[config.mk]
export PLATFORM = asap7
export DESIGN_NAME = spi_responder_flat
export DESIGN_NICKNAME = d
export VERILOG_FILES = /design/src/rtl/spi_pkg.sv /design/src/rtl/spi_responder_if.sv /design/src/rtl/spi_sync_edge.sv /design/src/rtl/spi_responder.sv /design/src/flat_wrapper.sv
export SDC_FILE = /design/constraint.sdc
export NUM_CORES = 1
export LEC_CHECK = 0
export ABC_AREA = 0
export BUFFER_PORTS_ARGS = -buffer_cell BUFx2_ASAP7_75t_R
export CAP_MARGIN = 10
export CORE_UTILIZATION = 50
export CORNER = TC
export CTS_BUF_LIST = BUFx2_ASAP7_75t_R
export DETAILED_ROUTE_END_ITERATION = 10
export GPL_TIMING_DRIVEN = 0
export PLACE_DENSITY = 0.75
export SYNTH_ARGS = -nofsm -noshare
export SYNTH_HDL_FRONTEND = slang
export SYNTH_HIERARCHICAL = 1
export SYNTH_MINIMUM_KEEP_SIZE = 0
export SYNTH_SLANG_ARGS = --single-unit
[constraint.sdc]
# times in ps, capacitances in fF
create_clock -name i_clock -period 450 [get_ports i_clock]
set_input_delay 22.5 -clock i_clock [delete_from_list [all_inputs] [get_ports i_clock]]
set_output_delay 22.5 -clock i_clock [all_outputs]
set_load 1 [all_outputs]
[src/rtl/spi_pkg.sv]
// rtl/spi_pkg.sv - shared constants and state encoding for the SPI register responder
package spi_pkg;

  localparam int WORD_WIDTH = 8;
  localparam int FRAME_BITS = 2 * WORD_WIDTH;
  localparam int ADDR_W     = WORD_WIDTH - 1;
  localparam int RW_BIT     = WORD_WIDTH - 1;

  localparam logic RW_READ  = 1'b1;
  localparam logic RW_WRITE = 1'b0;

  typedef enum logic [1:0] {
    IDLE = 2'd0,
    ADDR = 2'd1,
    DATA = 2'd2,
    DONE = 2'd3
  } state_e;

endpackage

[src/rtl/spi_responder_if.sv]
// rtl/spi_responder_if.sv - four-wire SPI bus between master and responder
interface spi_responder_if;

  logic SCLK;
  logic CS;
  logic MOSI;
  logic MISO;

  modport master (
    output SCLK,
    output CS,
    output MOSI,
    input  MISO
  );

  modport slave (
    input  SCLK,
    input  CS,
    input  MOSI,
    output MISO
  );

endinterface

[src/rtl/spi_sync_edge.sv]
// rtl/spi_sync_edge.sv - N-stage synchronizer with rise/fall detection on the last two samples
module spi_sync_edge #(
  parameter int   STAGES    = 2,
  parameter logic RESET_VAL = 1'b0
) (
  input  logic clk,
  input  logic rst_n,
  input  logic d,
  output logic q,
  output logic rise,
  output logic fall
);

  logic [STAGES-1:0] sync_q, sync_d;
  logic              prev_q, prev_d;
  logic [STAGES:0]   vld_q, vld_d;

  // Edges are masked until the chain has refilled after reset, so a line that
  // was already asserted through reset never looks like a fresh edge.
  always_comb begin
    sync_d    = sync_q << 1;
    sync_d[0] = d;
    prev_d    = sync_q[STAGES-1];
    vld_d     = vld_q << 1;
    vld_d[0]  = 1'b1;
  end

  always_ff @(posedge clk or negedge rst_n) begin
    if (!rst_n) begin
      sync_q <= {STAGES{RESET_VAL}};
      prev_q <= RESET_VAL;
      vld_q  <= '0;
    end else begin
      sync_q <= sync_d;
      prev_q <= prev_d;
      vld_q  <= vld_d;
    end
  end

  assign q    = sync_q[STAGES-1];
  assign rise = vld_q[STAGES] &  sync_q[STAGES-1] & ~prev_q;
  assign fall = vld_q[STAGES] & ~sync_q[STAGES-1] &  prev_q;

endmodule

[src/rtl/spi_responder.sv]
// rtl/spi_responder.sv - SPI mode-0 register-protocol slave with fabric notify and read port
module spi_responder
  import spi_pkg::*;
#(
  parameter int                    WORD_WIDTH  = spi_pkg::WORD_WIDTH,
  parameter int                    NUM_REGS    = 16,
  parameter logic [WORD_WIDTH-1:0] ID_VALUE    = 8'hA5,
  parameter int                    SYNC_STAGES = 2,
  localparam int                   HA_W        = $clog2(NUM_REGS)
) (
  input  logic                  i_clock,
  input  logic                  i_reset_n,
  spi_responder_if.slave        spi,
  output logic                  o_wr_strobe,
  output logic [ADDR_W-1:0]     o_wr_addr,
  output logic [WORD_WIDTH-1:0] o_wr_data,
  output logic                  o_rd_strobe,
  output logic                  o_frame_error,
  output logic                  o_busy,
  input  logic [HA_W-1:0]       i_host_addr,
  output logic [WORD_WIDTH-1:0] o_host_data
);

  localparam int                FB         = 2 * WORD_WIDTH;
  localparam int                CNT_W      = $clog2(FB + 1);
  localparam logic [ADDR_W:0]   NUM_REGS_W = (ADDR_W + 1)'(NUM_REGS);

  logic sclk_rise, sclk_fall, unused_sclk_lvl;
  logic cs_rise, cs_fall, cs_lvl;

  spi_sync_edge #(.STAGES(SYNC_STAGES), .RESET_VAL(1'b0)) u_sclk_sync (
    .clk   (i_clock),
    .rst_n (i_reset_n),
    .d     (spi.SCLK),
    .q     (unused_sclk_lvl),
    .rise  (sclk_rise),
    .fall  (sclk_fall)
  );

  // CS resets to its idle (high) level so o_busy stays low through reset.
  spi_sync_edge #(.STAGES(SYNC_STAGES), .RESET_VAL(1'b1)) u_cs_sync (
    .clk   (i_clock),
    .rst_n (i_reset_n),
    .d     (spi.CS),
    .q     (cs_lvl),
    .rise  (cs_rise),
    .fall  (cs_fall)
  );

  logic [SYNC_STAGES-1:0] mosi_sync_q, mosi_sync_d;
  logic                   mosi_s;

  state_e                 state_q, state_d;
  logic [CNT_W-1:0]       cnt_q, cnt_d;
  logic [WORD_WIDTH-1:0]  rx_q, rx_d, rx_shift;
  logic [WORD_WIDTH-1:0]  tx_q, tx_d;
  logic                   rw_q, rw_d;
  logic [ADDR_W-1:0]      addr_q, addr_d;
  logic                   load_q, load_d;
  logic                   miso_q, miso_d;
  logic                   wr_strobe_q, wr_strobe_d;
  logic [ADDR_W-1:0]      wr_addr_q, wr_addr_d;
  logic [WORD_WIDTH-1:0]  wr_data_q, wr_data_d;
  logic                   rd_strobe_q, rd_strobe_d;
  logic                   ferr_q, ferr_d;
  logic [WORD_WIDTH-1:0]  host_q, host_d;
  logic [WORD_WIDTH-1:0]  regs_q [NUM_REGS];
  logic [WORD_WIDTH-1:0]  regs_d [NUM_REGS];
  logic                   in_range;
  logic [WORD_WIDTH-1:0]  rd_val;

  assign mosi_s   = mosi_sync_q[SYNC_STAGES-1];
  assign rx_shift = {rx_q[WORD_WIDTH-2:0], mosi_s};
  assign in_range = ({1'b0, addr_q} < NUM_REGS_W);

  always_comb begin
    mosi_sync_d    = mosi_sync_q << 1;
    mosi_sync_d[0] = spi.MOSI;
  end

  always_comb begin
    rd_val = '0;
    if (addr_q == '0) begin
      rd_val = ID_VALUE;
    end else if (in_range) begin
      rd_val = regs_q[addr_q[HA_W-1:0]];
    end
  end

  always_comb begin
    host_d = (i_host_addr == '0) ? ID_VALUE : regs_q[i_host_addr];
  end

  always_comb begin
    state_d     = state_q;
    cnt_d       = cnt_q;
    rx_d        = rx_q;
    tx_d        = tx_q;
    rw_d        = rw_q;
    addr_d      = addr_q;
    load_d      = 1'b0;
    miso_d      = miso_q;
    wr_strobe_d = 1'b0;
    wr_addr_d   = wr_addr_q;
    wr_data_d   = wr_data_q;
    rd_strobe_d = 1'b0;
    ferr_d      = 1'b0;
    regs_d      = regs_q;

    if (load_q) begin
      tx_d = (rw_q == RW_READ) ? rd_val : '0;
    end

    // CS rise is tested before any SCLK edge so it wins a same-cycle tie.
    unique case (state_q)
      IDLE: begin
        miso_d = 1'b0;
        if (cs_fall) begin
          state_d = ADDR;
          cnt_d   = '0;
          tx_d    = '0;
        end
      end
      ADDR, DATA: begin
        if (cs_rise) begin
          state_d = IDLE;
          miso_d  = 1'b0;
          ferr_d  = (cnt_q != '0);
        end else if (sclk_rise) begin
          rx_d  = rx_shift;
          cnt_d = cnt_q + 1'b1;
          if (state_q == ADDR && cnt_q == CNT_W'(WORD_WIDTH - 1)) begin
            rw_d    = rx_shift[RW_BIT];
            addr_d  = rx_shift[ADDR_W-1:0];
            load_d  = 1'b1;
            state_d = DATA;
          end else if (state_q == DATA && cnt_q == CNT_W'(FB - 1)) begin
            state_d = DONE;
            miso_d  = 1'b0;
          end
        end else if (sclk_fall) begin
          miso_d = tx_q[WORD_WIDTH-1];
          tx_d   = tx_q << 1;
        end
      end
      DONE: begin
        miso_d = 1'b0;
        if (cs_rise) begin
          state_d = IDLE;
          if (cnt_q == CNT_W'(FB)) begin
            if (rw_q == RW_WRITE) begin
              wr_strobe_d = 1'b1;
              wr_addr_d   = addr_q;
              wr_data_d   = rx_q;
              if (in_range && addr_q != '0) begin
                regs_d[addr_q[HA_W-1:0]] = rx_q;
              end
            end else begin
              rd_strobe_d = 1'b1;
            end
          end
        end
      end
    endcase
  end

  always_ff @(posedge i_clock or negedge i_reset_n) begin
    if (!i_reset_n) begin
      mosi_sync_q <= '0;
      state_q     <= IDLE;
      cnt_q       <= '0;
      rx_q        <= '0;
      tx_q        <= '0;
      rw_q        <= RW_WRITE;
      addr_q      <= '0;
      load_q      <= 1'b0;
      miso_q      <= 1'b0;
      wr_strobe_q <= 1'b0;
      wr_addr_q   <= '0;
      wr_data_q   <= '0;
      rd_strobe_q <= 1'b0;
      ferr_q      <= 1'b0;
      host_q      <= '0;
      regs_q      <= '{default: '0};
    end else begin
      mosi_sync_q <= mosi_sync_d;
      state_q     <= state_d;
      cnt_q       <= cnt_d;
      rx_q        <= rx_d;
      tx_q        <= tx_d;
      rw_q        <= rw_d;
      addr_q      <= addr_d;
      load_q      <= load_d;
      miso_q      <= miso_d;
      wr_strobe_q <= wr_strobe_d;
      wr_addr_q   <= wr_addr_d;
      wr_data_q   <= wr_data_d;
      rd_strobe_q <= rd_strobe_d;
      ferr_q      <= ferr_d;
      host_q      <= host_d;
      regs_q      <= regs_d;
    end
  end

  // Gating with the raw pin keeps MISO low the instant CS deasserts.
  assign spi.MISO      = miso_q & ~spi.CS;
  assign o_wr_strobe   = wr_strobe_q;
  assign o_wr_addr     = wr_addr_q;
  assign o_wr_data     = wr_data_q;
  assign o_rd_strobe   = rd_strobe_q;
  assign o_frame_error = ferr_q;
  assign o_busy        = ~cs_lvl;
  assign o_host_data   = host_q;

endmodule

[src/flat_wrapper.sv]
// flat-port wrapper written by rule: the top's interface ports become plain ports
module spi_responder_flat import spi_pkg::*;
#(
  parameter int                    WORD_WIDTH  = spi_pkg::WORD_WIDTH,
  parameter int                    NUM_REGS    = 16,
  parameter logic [WORD_WIDTH-1:0] ID_VALUE    = 8'hA5,
  parameter int                    SYNC_STAGES = 2,
  localparam int                   HA_W        = $clog2(NUM_REGS)
)
  (i_clock, i_reset_n, o_wr_strobe, o_wr_addr, o_wr_data, o_rd_strobe, o_frame_error, o_busy, i_host_addr, o_host_data, spi_SCLK, spi_CS, spi_MOSI, spi_MISO);
  spi_responder_if spi_i ();
  input  logic i_clock;
  input  logic i_reset_n;
  output logic o_wr_strobe;
  output logic [ADDR_W-1:0] o_wr_addr;
  output logic [WORD_WIDTH-1:0] o_wr_data;
  output logic o_rd_strobe;
  output logic o_frame_error;
  output logic o_busy;
  input  logic [HA_W-1:0] i_host_addr;
  output logic [WORD_WIDTH-1:0] o_host_data;
  input wire logic [$bits(spi_i.SCLK)-1:0] spi_SCLK;
  input wire logic [$bits(spi_i.CS)-1:0] spi_CS;
  input wire logic [$bits(spi_i.MOSI)-1:0] spi_MOSI;
  output wire logic [$bits(spi_i.MISO)-1:0] spi_MISO;
  assign spi_i.SCLK = spi_SCLK;
  assign spi_i.CS = spi_CS;
  assign spi_i.MOSI = spi_MOSI;
  assign spi_MISO = spi_i.MISO;
  spi_responder #(.WORD_WIDTH(WORD_WIDTH), .NUM_REGS(NUM_REGS), .ID_VALUE(ID_VALUE), .SYNC_STAGES(SYNC_STAGES)) u_core (.i_clock(i_clock), .i_reset_n(i_reset_n), .spi(spi_i), .o_wr_strobe(o_wr_strobe), .o_wr_addr(o_wr_addr), .o_wr_data(o_wr_data), .o_rd_strobe(o_rd_strobe), .o_frame_error(o_frame_error), .o_busy(o_busy), .i_host_addr(i_host_addr), .o_host_data(o_host_data));
endmodule
[asap7_excerpts/config.mk]
# Excerpt of asap7/config.mk
# A value set with ?= is a default, which the design's own settings replace.
export DONT_USE_CELLS          = *x1p*_ASAP7* *xp*_ASAP7*
export DONT_USE_CELLS          += SDF* ICG*
export MIN_ROUTING_LAYER       ?= M2
export MIN_CLK_ROUTING_LAYER   ?= M4
export MAX_ROUTING_LAYER       ?= M7
[asap7_excerpts/tech.lef]
# Excerpt of asap7/lef/asap7_tech_1x_201209.lef
LAYER M1
  TYPE ROUTING ;
  DIRECTION VERTICAL ;
  PITCH 0.036 ;
  WIDTH 0.018 ;
END M1
LAYER M2
  TYPE ROUTING ;
  DIRECTION HORIZONTAL ;
  WIDTH 0.018 ;
  PITCH 0.045 0.036 ;
END M2
LAYER M3
  TYPE ROUTING ;
  DIRECTION VERTICAL ;
  PITCH 0.036 ;
  WIDTH 0.018 ;
END M3
LAYER M4
  TYPE ROUTING ;
  DIRECTION HORIZONTAL ;
  PITCH 0.048 ;
  WIDTH 0.024 ;
END M4
LAYER M5
  TYPE ROUTING ;
  DIRECTION VERTICAL ;
  PITCH 0.048 ;
  WIDTH 0.024 ;
END M5
LAYER M6
  TYPE ROUTING ;
  DIRECTION HORIZONTAL ;
  PITCH 0.064 ;
  WIDTH 0.032 ;
END M6
LAYER M7
  TYPE ROUTING ;
  DIRECTION VERTICAL ;
  PITCH 0.064 ;
  WIDTH 0.032 ;
  TYPE ROUTING ;
  DIRECTION VERTICAL ;
END M7
# Excerpt of asap7/lef/asap7sc7p5t_28_R_1x_220121a.lef
SITE asap7sc7p5t
  CLASS CORE ;
  SIZE 0.054 BY 0.270 ;
END asap7sc7p5t
[asap7_excerpts/setRC.tcl]
# Excerpt of asap7/setRC.tcl
# Resistance in kohm and capacitance in fF, per um of wire. Final timing uses extracted values instead.
set_layer_rc -layer M2 -resistance 4.62311E-02 -capacitance 1.84542E-01
set_layer_rc -layer M3 -resistance 3.63251E-02 -capacitance 1.53955E-01
set_layer_rc -layer M4 -resistance 2.03083E-02 -capacitance 1.89434E-01
set_layer_rc -layer M5 -resistance 1.93005E-02 -capacitance 1.71593E-01
set_layer_rc -layer M6 -resistance 1.18619E-02 -capacitance 1.76146E-01
set_layer_rc -layer M7 -resistance 1.25311E-02 -capacitance 1.47030E-01
set_wire_rc -signal -resistance 3.23151E-02 -capacitance 1.73323E-01
set_wire_rc -clock -resistance 5.13971E-02 -capacitance 1.44549E-01
[asap7_excerpts/cells.lib]
/* Excerpt of the cell library that the flow read, with its values unchanged. It holds, for a
   selection of cell families, the type with the most total area after synthesis of the first run.
   Some cells of the worst setup path after synthesis of the first run are included. Delay tables
   are given for some arcs of that path, cut to the rows and columns near its slews and loads.
   Further tables are examples, with their first few index points only. All files have the units and
   conditions of the first. Other cells, attributes and tables are omitted. */
/* asap7/lib/NLDM/asap7sc7p5t_AO_RVT_TT_nldm_211120.lib.gz */
library (asap7sc7p5t_AO_RVT_TT_nldm_211120) {
  delay_model : table_lookup;
  capacitive_load_unit (1,ff);
  leakage_power_unit : "1pW";
  time_unit : "1ps";
  voltage_unit : "1V";
  input_threshold_pct_fall : 50;
  input_threshold_pct_rise : 50;
  nom_temperature : 25;
  nom_voltage : 0.7;
  output_threshold_pct_fall : 50;
  output_threshold_pct_rise : 50;
  slew_lower_threshold_pct_fall : 10;
  slew_lower_threshold_pct_rise : 10;
  slew_upper_threshold_pct_fall : 90;
  slew_upper_threshold_pct_rise : 90;
  operating_conditions (PVT_0P7V_25C) {
    process : 1;
    temperature : 25;
    voltage : 0.7;
  }
  power_lut_template (power_template_7x7_x1) {
    variable_1 : input_transition_time;
    variable_2 : total_output_net_capacitance;
  }
  cell (AOI21x1_ASAP7_75t_R) {
    area : 0.11664;
    leakage_power () {
      value : 126.959;
    }
    pin (Y) {
      direction : output;
      function : "(!A1 * !B) + (!A2 * !B)";
      internal_power () {
        related_pin : "B";
        when : "(!A1 * !A2)";
        rise_power (power_template_7x7_x1) {
          index_1 ("5, 10");
          index_2 ("0.36, 0.72");
          values ( \
            "0.253657, 0.257604", \
            "0.247912, 0.252821" \
          );
        }
      }
    }
    pin (A1) {
      direction : input;
      capacitance : 1.11252;
    }
    pin (A2) {
      direction : input;
      capacitance : 0.963289;
    }
    pin (B) {
      direction : input;
      capacitance : 1.13437;
    }
  }
}
/* asap7/lib/NLDM/asap7sc7p5t_INVBUF_RVT_TT_nldm_220122.lib.gz */
library (asap7sc7p5t_INVBUF_RVT_TT_nldm_211120) {
  lu_table_template (delay_template_7x7_x1) {
    variable_1 : input_net_transition;
    variable_2 : total_output_net_capacitance;
  }
  cell (BUFx2_ASAP7_75t_R) {
    area : 0.0729;
    pin (Y) {
      direction : output;
      function : "A";
      timing () {
        related_pin : "A";
        timing_sense : positive_unate;
        timing_type : combinational;
        cell_rise (delay_template_7x7_x1) {
          index_1 ("20, 40");
          index_2 ("5.76, 11.52, 23.04");
          values ( \
            "31.5351, 43.0399, 65.9169", \
            "37.1229, 48.6769, 71.4952" \
          );
        }
      }
    }
    pin (A) {
      direction : input;
      capacitance : 0.534279;
    }
  }
  cell (INVx4_ASAP7_75t_R) {
    area : 0.08748;
    pin (Y) {
      direction : output;
      function : "!A";
      timing () {
        related_pin : "A";
        timing_sense : negative_unate;
        timing_type : combinational;
        cell_rise (delay_template_7x7_x1) {
          index_1 ("20, 40, 80");
          index_2 ("2.88, 5.76");
          values ( \
            "11.1416, 14.9496", \
            "14.9641, 20.2065", \
            "20.1329, 27.3178" \
          );
        }
      }
    }
    pin (A) {
      direction : input;
      capacitance : 2.33645;
    }
  }
}
/* asap7/lib/NLDM/asap7sc7p5t_OA_RVT_TT_nldm_211120.lib.gz */
library (asap7sc7p5t_OA_RVT_TT_nldm_211120) {
  lu_table_template (delay_template_7x7_x1) {
    variable_1 : input_net_transition;
    variable_2 : total_output_net_capacitance;
  }
  cell (OA211x2_ASAP7_75t_R) {
    area : 0.11664;
    leakage_power () {
      value : 158.446;
    }
    pin (Y) {
      direction : output;
      function : "(A1 * B * C) + (A2 * B * C)";
    }
    pin (A1) {
      direction : input;
      capacitance : 0.488092;
    }
    pin (A2) {
      direction : input;
      capacitance : 0.516908;
    }
    pin (B) {
      direction : input;
      capacitance : 0.393812;
    }
    pin (C) {
      direction : input;
      capacitance : 0.404454;
    }
  }
  cell (OA21x2_ASAP7_75t_R) {
    area : 0.10206;
    pin (Y) {
      direction : output;
      function : "(A1 * B) + (A2 * B)";
      timing () {
        related_pin : "A2";
        timing_sense : positive_unate;
        timing_type : combinational;
        cell_rise (delay_template_7x7_x1) {
          index_1 ("10, 20");
          index_2 ("1.44, 2.88, 5.76");
          values ( \
            "21.9589, 25.6327, 31.9927", \
            "25.0815, 28.7889, 35.1427" \
          );
        }
      }
    }
    pin (A1) {
      direction : input;
      capacitance : 0.554684;
    }
    pin (A2) {
      direction : input;
      capacitance : 0.584891;
    }
    pin (B) {
      direction : input;
      capacitance : 0.572654;
    }
  }
}
/* asap7/lib/NLDM/asap7sc7p5t_SEQ_RVT_TT_nldm_220123.lib */
library (asap7sc7p5t_SEQ_RVT_TT_nldm_220123) {
  power_lut_template (passive_power_template_7x1) {
    variable_1 : input_transition_time;
  }
  cell (DFFASRHQNx1_ASAP7_75t_R) {
    area : 0.37908;
    leakage_power () {
      value : 288.555;
    }
    pin (QN) {
      direction : output;
      function : "IQN";
    }
    pin (CLK) {
      direction : input;
      capacitance : 0.462899;
      internal_power () {
        when : "(!D * !RESETN * !SETN * !QN)";
        rise_power (passive_power_template_7x1) {
          index_1 ("5, 10");
          values ( \
            "0.267014, 0.264108" \
          );
        }
      }
    }
    pin (D) {
      direction : input;
      capacitance : 0.561679;
    }
    pin (RESETN) {
      direction : input;
      capacitance : 0.73979;
    }
    pin (SETN) {
      direction : input;
      capacitance : 1.07945;
    }
    ff (IQN,IQNN) {
      clear : "!SETN";
      clocked_on : "CLK";
      next_state : "!D";
      preset : "!RESETN";
    }
  }
}
/* asap7/lib/NLDM/asap7sc7p5t_SIMPLE_RVT_TT_nldm_211120.lib.gz */
library (asap7sc7p5t_SIMPLE_RVT_TT_nldm_211120) {
  lu_table_template (delay_template_7x7_x1) {
    variable_1 : input_net_transition;
    variable_2 : total_output_net_capacitance;
  }
  cell (AND2x4_ASAP7_75t_R) {
    area : 0.1458;
    pin (Y) {
      direction : output;
      function : "(A * B)";
      timing () {
        related_pin : "B";
        timing_sense : positive_unate;
        timing_type : combinational;
        cell_rise (delay_template_7x7_x1) {
          index_1 ("40, 80");
          index_2 ("2.88, 5.76, 11.52, 23.04");
          values ( \
            "28.2726, 31.9331, 38.3142, 50.109", \
            "34.775, 38.4717, 44.768, 56.6828" \
          );
        }
      }
    }
    pin (A) {
      direction : input;
      capacitance : 1.02282;
    }
    pin (B) {
      direction : input;
      capacitance : 0.986417;
    }
  }
  cell (AND3x1_ASAP7_75t_R) {
    area : 0.08748;
    leakage_power () {
      value : 100.76;
    }
    pin (Y) {
      direction : output;
      function : "(A * B * C)";
    }
    pin (A) {
      direction : input;
      capacitance : 0.589755;
    }
    pin (B) {
      direction : input;
      capacitance : 0.553015;
    }
    pin (C) {
      direction : input;
      capacitance : 0.55229;
    }
  }
  cell (NAND2x1_ASAP7_75t_R) {
    area : 0.08748;
    leakage_power () {
      value : 91.2355;
    }
    pin (Y) {
      direction : output;
      function : "(!A) + (!B)";
    }
    pin (A) {
      direction : input;
      capacitance : 0.990183;
    }
    pin (B) {
      direction : input;
      capacitance : 0.990331;
    }
  }
}
# Word level (Yosys, flattened, before mapping)
# Index checks and enable logic that the tools add are counted.
# W data, S select, Z words.
[totals] reg_bits=201 latch_bits=0 ramBits=0 romBits=0 output_inout_bits=28 wordCells=144 memories=0
[op_classes] addsub=1 mul=0 n_div=0 order_cmp=4 n_eq_ne=15 n_shift=0 mux=50 bitwise_logic=18 reduce_logical=19
[ops] op="$bwmux W128" count=1
[ops] op="$mux W8" count=14
[ops] op="$bmux W8 S4" count=2
[ops] op="$demux W8 S4" count=1
[ops] op="$mux W1" count=19
[ops] op="$pmux W8 S2" count=1
[ops] op="$reduce_and A4 Y1" count=4
[ops] op="$mux W5" count=3
[ops] op="$mux W2" count=6
[ops] op="$ge A5 B5 Y1 const B" count=2
[ops] op="$not A4 Y5" count=2
[ops] op="$pmux W5 S2" count=1
[ops] op="$and A1 B1 Y1" count=9
[ops] op="$ne A4 B1 Y1 const B" count=2
[ops] op="$ne A4 B4 Y1 const B" count=2
[ops] op="$logic_not A7 Y1" count=1
[ops] op="$lt A7 B5 Y1 const B" count=1
[ops] op="$not A1 Y1" count=7
[ops] op="$reduce_bool A7 Y1" count=1
[ops] op="$ne A2 B1 Y1 const B" count=3
[ops] op="$pmux W2 S3" count=1
[ops] op="$reduce_and A3 Y1" count=2
[ops] op="$add A5 B1 Y5 const B" count=1
[ops] op="$eq A5 B3 Y1 const B" count=1
[ops] op="other kinds (15)" count=20

# Logic depth before layout (Yosys ltp)
# Gate-level depths: netlist of the first run.
[depth] ltp_word=12 depth_mapped=9 mapped_depth_nobuf=8

# By module
# Netlist of the first run, hierarchy kept.
[modules_own_cells] mod="spi_responder" instances=1 cells_per_inst=1149 area_per_inst_um2=157.785
[modules_own_cells] mod="spi_sync_edge" instances=2 cells_per_inst=15 area_per_inst_um2=2.945

# Least setup slack after synthesis of the first run
# Ideal clock, no wire load.
[synth_timing] path_kind="register to register" start="reg u_core.u_cs_sync.sync_q[1]" end="reg u_core/regs_q[0] (netlist name)" t_arrival_ps=310.9 required_ps=431.2 path_slack_ps=120.3 stages_incl_launch_ff=9 path_buffers=2 cell_sequence="DFFASRHQNx1 -> INVx4 -> AND3x4 -> AND4x1 -> BUFx2 -> AND5x2 -> AND2x4 -> BUFx6f -> OA21x2"
[synth_between] elab_chain_len=3
[synth_lines] item="from (decl)" line_no="spi_sync_edge.sv:14" source="logic [STAGES-1:0] sync_q, sync_d;"
[synth_lines] item="from (signal assigned)" line_no="spi_sync_edge.sv:30" source="sync_q <= {STAGES{RESET_VAL}};"
[synth_lines] item="from (signal assigned)" line_no="spi_sync_edge.sv:34" source="sync_q <= sync_d;"
[synth_lines] item="$and A1 B1 Y1 (2 in a row)" line_no="spi_sync_edge.sv:41" source="assign rise = vld_q[STAGES] & sync_q[STAGES-1] & ~prev_q;"
[synth_lines] item="net u_core.cs_rise" line_no="spi_responder.sv:29" source="logic cs_rise, cs_fall, cs_lvl;"
[synth_lines] item="$reduce_and A5 Y1 (no line)"
[synth_lines] item="to (signal assigned)" line_no="spi_responder.sv:201" source="regs_q <= regs_d;"
[synth_lines] item="to (decl)" line_no="spi_responder.sv:67" source="logic [WORD_WIDTH-1:0] regs_q [NUM_REGS];"
# The timed path passes the listed nets, and every way through them passes these cells.
# A chain may end at the register's enable or synchronous reset.

# Worst setup path in the final report of the first run
[layout_timing] start="reg u_core.u_cs_sync.sync_q[1]" end="reg u_core/regs_q[38] (netlist name)"
# Same word-level chain as after synthesis.

# The excerpt's cells in the synthesized netlist of the first run
[synth_cells_by_type] cell_type="DFFASRHQNx1" count=193 area_um2=73.162
[synth_cells_by_type] cell_type="AOI21x1" count=118 area_um2=13.764
[synth_cells_by_type] cell_type="NAND2x1" count=139 area_um2=12.160
[synth_cells_by_type] cell_type="AND3x1" count=122 area_um2=10.673
[synth_cells_by_type] cell_type="OA211x2" count=87 area_um2=10.148
[synth_cells_by_type] cell_type="BUFx2" count=83 area_um2=6.051
[synth_cells_by_type] cell_type="OA21x2" count=56 area_um2=5.715
[synth_cells_by_type] cell_type="AND2x4" count=4 area_um2=0.583
[synth_cells_by_type] cell_type="INVx4" count=2 area_um2=0.175
[synth_cells_by_type] cell_type="types not in the excerpt (32)" count=375 area_um2=31.245
[synth_cells_by_type] cell_type="total" count=1179 area_um2=163.675

# Worst setup path after synthesis of the first run, arc by arc
# Ideal clock, no wire load.
[synth_launch] path_kind="register to register" launch_clk_at_ps=0.0
[synth_arcs] cell_type="DFFASRHQNx1" pins="CLK->QN" edges="rise->fall" input_transition_ps=0.0 fanout=2 load_fF=2.93 arc_delay_ps=65.7 out_arrival_ps=65.7
[synth_arcs] cell_type="INVx4" pins="A->Y" edges="fall->rise" input_transition_ps=38.5 fanout=3 load_fF=2.18 arc_delay_ps=13.4 out_arrival_ps=79.1
[synth_arcs] cell_type="AND3x4" pins="A->Y" edges="rise->rise" input_transition_ps=14.8 fanout=7 load_fF=4.39 arc_delay_ps=30.4 out_arrival_ps=109.5
[synth_arcs] cell_type="AND4x1" pins="D->Y" edges="rise->rise" input_transition_ps=17.9 fanout=2 load_fF=1.56 arc_delay_ps=36.5 out_arrival_ps=145.9
[synth_arcs] cell_type="BUFx2" pins="A->Y" edges="rise->rise" input_transition_ps=22.3 fanout=10 load_fF=7.29 arc_delay_ps=35.2 out_arrival_ps=181.2
[synth_arcs] cell_type="AND5x2" pins="A->Y" edges="rise->rise" input_transition_ps=35.6 fanout=10 load_fF=7.23 arc_delay_ps=51.8 out_arrival_ps=233.0
[synth_arcs] cell_type="AND2x4" pins="B->Y" edges="rise->rise" input_transition_ps=41.6 fanout=7 load_fF=7.13 arc_delay_ps=33.7 out_arrival_ps=266.7
[synth_arcs] cell_type="BUFx6f" pins="A->Y" edges="rise->rise" input_transition_ps=21.4 fanout=10 load_fF=6.65 arc_delay_ps=23.1 out_arrival_ps=289.9
[synth_arcs] cell_type="OA21x2" pins="A2->Y" edges="rise->rise" input_transition_ps=14.2 fanout=1 load_fF=0.56 arc_delay_ps=21.0 out_arrival_ps=310.9
[synth_capture] t_arrival_ps=310.9 required_ps=431.2 path_slack_ps=120.3

==> results.toml, run 1 <==
[power]
p_clk_share_pct = 18.5
power_density_mw_per_mm2 = 7160
power_frac_comb_pct = 51.4
p_int_mw = 0.661
sw_frac_of_total_pct = 50.0
ir_drop_uv = 3670
p_seq_share_pct = 30.1
p_sw_mw = 0.661
p_leak_nw = 141
total_power_mw = 1.32

[setup_path]
startpoint = "u_core/u_cs_sync/sync_q[1]"
arrival_ps = 451
r2r_start = "u_core/u_cs_sync/sync_q[1]"
rr_endpoint = "u_core/regs_q[38]"
worst-setup-path-type = "reg -> reg"
startpoint_type = "flip-flop"
required_ps = 526
critical_path.max_stage_delay_ps = 81
r2r_cells = 8
path_cells = "INVx4, AND3x4, AND4x1, BUFx2, AND5x2, AND2x4, BUFx6f, OA21x2"
rrSetupSlack_ps = 75
cp-end-kind = "flip-flop"
slowest_stage = "DFFASRHQNx1"
path_max_fanout = 10

[cts]
path_clk_slew_ps = 53
clock_latency_ps = 95
postCtsSetupBuffers = 0
clock-root-buffer = "BUFx2"
cts_max_level = 4
clock-sinks = 193
cts_buffer_depth = 2
cts_hold_buf = 27
cts_tree = "built"
cts_made_buffers = 17

[sta]
skew_ps = 10.9
slew_viol_final = 0
tightestPinTransition_ps = 121
hold_violations = 0
setup_viol = 0
max_freq_mhz = 2670
period_share_pct = 83.3
relSlewSlack_pct = 62.2
fin_crit_ps = 375
hold-worst-slack_ps = 15.0
rsz0062_at_grt = "no"
fin_ws_ps = 75.0

[detailed_routing]
wire_per_inst_um = 2.70
drt_pass1_iterations = 4
drcViolationCount = 0
vias = 12900
drt_iter0_drc = 419
detail-route-antenna-nets = 0
drt-total-wl_um = 4320
drt-vias-per-instance = 8.05

[synth]
yosysSeqAreaShare_pct = 44.7
synth_top_area_cell = "DFFASRHQNx1"
ys_types = 41
synth-seq-cells = 193
synthTopCellsByCount = "193 x DFFASRHQNx1, 139 x NAND2x1, 122 x AND3x1"
syn_area_um2 = 164
synth_most_common_cell = "DFFASRHQNx1"
synth_warnings = 35
synthArstFlopShare_pct = 100
synth_flop_cell = "DFFASRHQNx1"
synth_area_leaders = "DFFASRHQNx1 45%, AOI21x1 8.4%, NAND2x1 7.4%"
post-synth-top-area-fraction_pct = 44.7
synth_cells = 1179
syn_avg_cell_area_um2 = 0.139

[grt]
m2_usage_pct = 30.1
grt_overflow = 0
use_m4_pct = 4.06
use_m3_pct = 26.1
grt_max_degree = 69
grt_pass1_vias = 10900
grt_pass1_wl_um = 6350
grt.busiest_layer = "M2"
grt_use_total_pct = 12.8

[finish]
drive_gt1_share_pct = 27.2
n_antenna_cell = 0
final_nets = 1462
synthToLayoutAreaGrowth_pct = 12.8

[place]
dp_hpwl_um = 3230
pre_cts_ws_ps = 88.6
port_buffers = 33
gp_congestion = 0.706

[run]
maxCapViolations = 0

[floorplanning]
io_pins = 37
coreArea_um2 = 321
dieArea_um2 = 404
fp.dieH_um = 20.1
rows = 66
die_x_um = 20.1
initial_core_util_pct = 50.9

[run_status]
status = "finished, final reports clean"

[worst_hold_path]
hold_path_class = "in -> async"
-- worst max path at each step --
stage / to / slack, ps
after global placement: u_core/u_cs_sync/sync_q[1] / -78
after detailed placement: u_core/regs_q[36] / 89
final: u_core/regs_q[38] / 75
after floorplan: u_core/regs_q[0] / 120
after global routing: u_core/regs_q[38] / 69
after CTS: u_core/regs_q[38] / 77
-- per-stage QoR --
| step | setup TNS, ps | instances | util, % | instance area (um^2) |
|---|---|---|---|---|
| floorplan | 0 | 1371 | - | 172 |
| global placement | -224 | 1536 | 55.5 | 178 |
| detailed placement | 0 | 1538 | 55.8 | 179 |
| CTS | 0 | 1597 | 57.4 | 185 |
| global route | 0 | 1598 | 57.4 | 185 |
| finish | 0 | 1598 | 57.4 | 185 |
-- flip-flops by register name, indices dropped and copies added, names as in the netlist, 2 cells and up --
register,flops
u_core/regs_q,120
u_core/u_sclk_sync/vld_q,3
u_core/u_cs_sync/vld_q,3
u_core/tx_q,8
u_core/addr_q,7
u_core/rx_q,8
u_core/o_host_data,8
u_core/u_sclk_sync/sync_q,2
u_core/state_q,2
u_core/o_wr_data,8
u_core/o_wr_addr,7
u_core/mosi_sync_q,2
u_core/cnt_q,5
u_core/u_cs_sync/sync_q,2
-- layout by cell type, fill, tap and decap left out, types with 11 or more instances in the layout --
master / n
AND2x2: 35
AND3x1: 122
AO21x1: 62
AO221x1: 11
AOI21x1: 118
BUFx2: 160
DFFASRHQNx1: 193
INVx1: 120
NAND2x1: 139
NOR2x1: 30
OA211x2: 87
OA21x2: 56
OR3x1: 33
TIEHIx1: 195
-- worst max-delay path, delay by kind of cell (launching register included) --
| family | cells | cell delay, ps |
|---|---|---|
| compound gates | 1 | 22 |
| buf+inv | 3 | 78 |
| flops | 1 | 81 |
| simple gates | 4 | 169 |
-- cell type report --
| class | instances | area, um^2 |
|---|---|---|
| flip-flops and latches | 193 | 73.2 |
| inverters | 125 | 5.60 |
| tie cells | 195 | 8.53 |
| clock inverters | 14 | 1.92 |
| well taps | 132 | 3.85 |
| multi-input cells | 763 | 77.3 |
| fillers | 1753 | 137 |
| clock buffers | 18 | 1.31 |
| repair buffers | 63 | 5.47 |
| plain buffers | 95 | 7.45 |
-- per-layer routing --
| metal | share of wire (%) | wire length (um) |
|---|---|---|
| M4 | 16 | 696 |
| M2 | 32 | 1380 |
| M3 | 49 | 2120 |
| M6 | 0.30 | 13 |
| M5 | 2.5 | 109 |
| M7 | 0 | 0 |
-- cell families (layout without fill, tap and decap cells) --
kind of cell | count (synthesis) | in the layout | synth area share (%)
simple gates | 392 | 392 | 21.9
compound gates | 368 | 368 | 25.1
buf+inv | 220 | 315 | 7.97
flops | 193 | 193 | 44.7
other cells | 3 | 195 | 0.0802
xor+xnor | 2 | 2 | 0.196
fa+ha+maj | 1 | 1 | 0.0802
-- power by group through the flow --
stage          Clock, mW  Combinational [mW]  Sequential, mW
5_1_grt            0.261               0.698           0.400
2_1_floorplan          0               0.519           0.407
4_1_cts            0.247               0.666           0.398
6_report           0.245               0.680           0.398
3_5_place_dp           0               0.660           0.411
3_3_place_gp           0               0.653           0.411
No activity file was read; power rests on OpenSTA's default activity.
==> run 2: changes to the inputs <==
--- a/config.mk
+++ b/config.mk
@@ -13,7 +13,7 @@
 export CTS_BUF_LIST = BUFx2_ASAP7_75t_R
 export DETAILED_ROUTE_END_ITERATION = 10
 export GPL_TIMING_DRIVEN = 0
-export PLACE_DENSITY = 0.75
+export PLACE_DENSITY = 0.77
 export SYNTH_ARGS = -nofsm -noshare
 export SYNTH_HDL_FRONTEND = slang
 export SYNTH_HIERARCHICAL = 1
==> constraint.sdc (replaced) <==
# times in ps, capacitances in fF
create_clock -name i_clock -period 340 [get_ports i_clock]
set_input_delay 17 -clock i_clock [delete_from_list [all_inputs] [get_ports i_clock]]
set_output_delay 17 -clock i_clock [all_outputs]
set_load 1 [all_outputs]
==> run 2 against run 1 <==
The run now ends with setup timing unresolved; worst setup slack worse by 78 ps; highest routed layer unchanged; global-route usage rose by 0.31 points; flip-flop and latch count is the same; non-clock buffer count increased by 14.
==> results.toml, run 2 (same netlist as run 1, synthesis figures left out) <==
[run_status]
status = "finished with violations"
failed_checks = "setup timing"

[power]
total_power_mw = 1.82
ir_drop_uv = 4210
p_leak_nw = 146
power_density_mw_per_mm2 = 9720

[worst_hold_path]
hp-start = "spi_SCLK"
hold_path_class = "in -> reg"
hold-path-endpoint = "u_core/u_sclk_sync/sync_q[0]"
whs_path_depth = 7

[cts]
path_clk_slew_ps = 60
cts_made_buffers = 17
cts_buffer_depth = 2
cts_tree = "built"
clock_latency_ps = 100
clock-root-buffer = "BUFx2"
cts_max_level = 4
clock-sinks = 193

[finish]
largest_reg_flops = 120
mostFrequentLayoutCell = "TIEHIx1"
top_register = "u_core/regs_q"
instances_no_fill = 1614
layout_common_cells = "195 x TIEHIx1, 193 x DFFASRHQNx1, 154 x BUFx2"
synthToLayoutAreaGrowth_pct = 14.4
n_antenna_cell = 0
drive_gt1_share_pct = 28.5
fillerInstances = 1699
post-route-cell-area_um2 = 187
final_nets = 1478

[grt]
grt_max_degree = 70
grt_use_total_pct = 13.1
grt_pass1_vias = 11000
grt_pass1_wl_um = 6480
grt_overflow = 0

[sta]
tightestPinTransition_ps = 273
rsz0062_at_grt = "yes"
relSlewSlack_pct = 14.8
period_share_pct = 101
fin_ws_ps = -2.66
setup_viol = 8
fin_crit_ps = 343
hold_violations = 0
tns_ps = -10.6
max_freq_mhz = 2920
skew_ps = 12.1
slew_viol_final = 0

[setup_path]
path_max_fanout = 8
required_ps = 416
rrSetupSlack_ps = -3
cp-end-kind = "flip-flop"
r2r_start = "u_core/u_cs_sync/sync_q[1]"
startpoint_type = "flip-flop"
arrival_ps = 418
worst-setup-path-type = "reg -> reg"
r2r_cells = 7
rr_endpoint = "u_core/regs_q[60]"

[place]
pre_cts_ws_ps = -22.3
place_area_um2 = 179
dp.cells = 1538
gp_congestion = 0.697
port_buffers = 33
dp_hpwl_um = 3220

[detailed_routing]
detail-route-antenna-nets = 0
drcViolationCount = 0
drt_iter0_drc = 499
drt-vias-per-instance = 8.06
vias = 13000
drt-total-wl_um = 4420
drt_pass1_iterations = 4
wire_per_inst_um = 2.74

[floorplanning]
die_x_um = 20.1
initial_core_util_pct = 50.9
fp.dieH_um = 20.1
io_pins = 37
dieArea_um2 = 404
rows = 66
coreArea_um2 = 321

[run]
maxCapViolations = 0
-- run 2: final cells by class --
cell class	instances	area [um^2]	share of cell area, %
Tie cell	195	8.53	4.56
Tap cell	132	3.85	2.06
Clock buffer	17	1.24	0.662
Sequential cell	193	73.2	39.1
Multi-Input combinational cell	765	78.2	41.8
Clock inverter	15	2.17	1.16
Timing Repair Buffer	77	6.66	3.56
Buffer	95	7.76	4.14
Inverter	125	5.60	2.99
-- run 2: worst max-delay path, cell delays in order, from the launching register on --
cell and delay, ps:
DFFASRHQNx1 82, INVx4 15, AND3x4 30, AND4x1 39, BUFx6f 26, AND5x2 49
NAND2x1 46, AOI21x1 23
-- run 2: power by group --
| part | switching (mW) | total [mW] | leakage [nW] | internal, mW |
|---|---|---|---|---|
| clock network | 0.275 | 0.361 | 3.45 | 0.0857 |
| logic | 0.619 | 0.933 | 114 | 0.314 |
| registers | 0.0331 | 0.527 | 28.7 | 0.493 |
-- run 2: what timing repair did --
item	CTS	global route
hold endpoints to repair	159	12
pin swaps	2	4
setup buffers	6	5
hold buffers	28	2
endpoints found under the setup margin	104	89
gates cloned	2	1
resized for setup	15	13
-- run 2: worst max-delay path by stage --
stage                              end  slack, ps                       start
2_1_floorplan         u_core/regs_q[0]         10  u_core/u_cs_sync/sync_q[1]
3_3_place_gp   u_core/u_cs_sync/prev_q       -170                   i_reset_n
3_5_place_dp         u_core/regs_q[37]        -22  u_core/u_cs_sync/sync_q[1]
4_1_cts             u_core/regs_q[109]         -4             u_core/cnt_q[0]
5_1_grt              u_core/regs_q[40]         -5  u_core/u_cs_sync/sync_q[1]
6_report             u_core/regs_q[60]         -3  u_core/u_cs_sync/sync_q[1]
-- run 2: through the flow --
| stage | utilization, % | hold slack, ps |
|---|---|---|
| global route | 58.2 | 0.731 |
| floorplan | - | -9.67 |
| finish | 58.2 | 10.0 |
| detailed placement | 55.8 | 22.5 |
| CTS | 57.9 | 0.556 |
| global placement | 55.5 | 22.5 |
-- run 2: per-layer routing --
| layer | vias up | wire length, um | global-route usage [%] |
|---|---|---|---|
| M3 | 1275 | 2190 | 26.8 |
| M6 | 0 | 9 | 0 |
| M7 | - | 0 | 0 |
| M4 | 113 | 710 | 3.87 |
| M1 | 4439 | - | - |
| M5 | 10 | 119 | 2.95 |
| M2 | 7179 | 1390 | 30.8 |
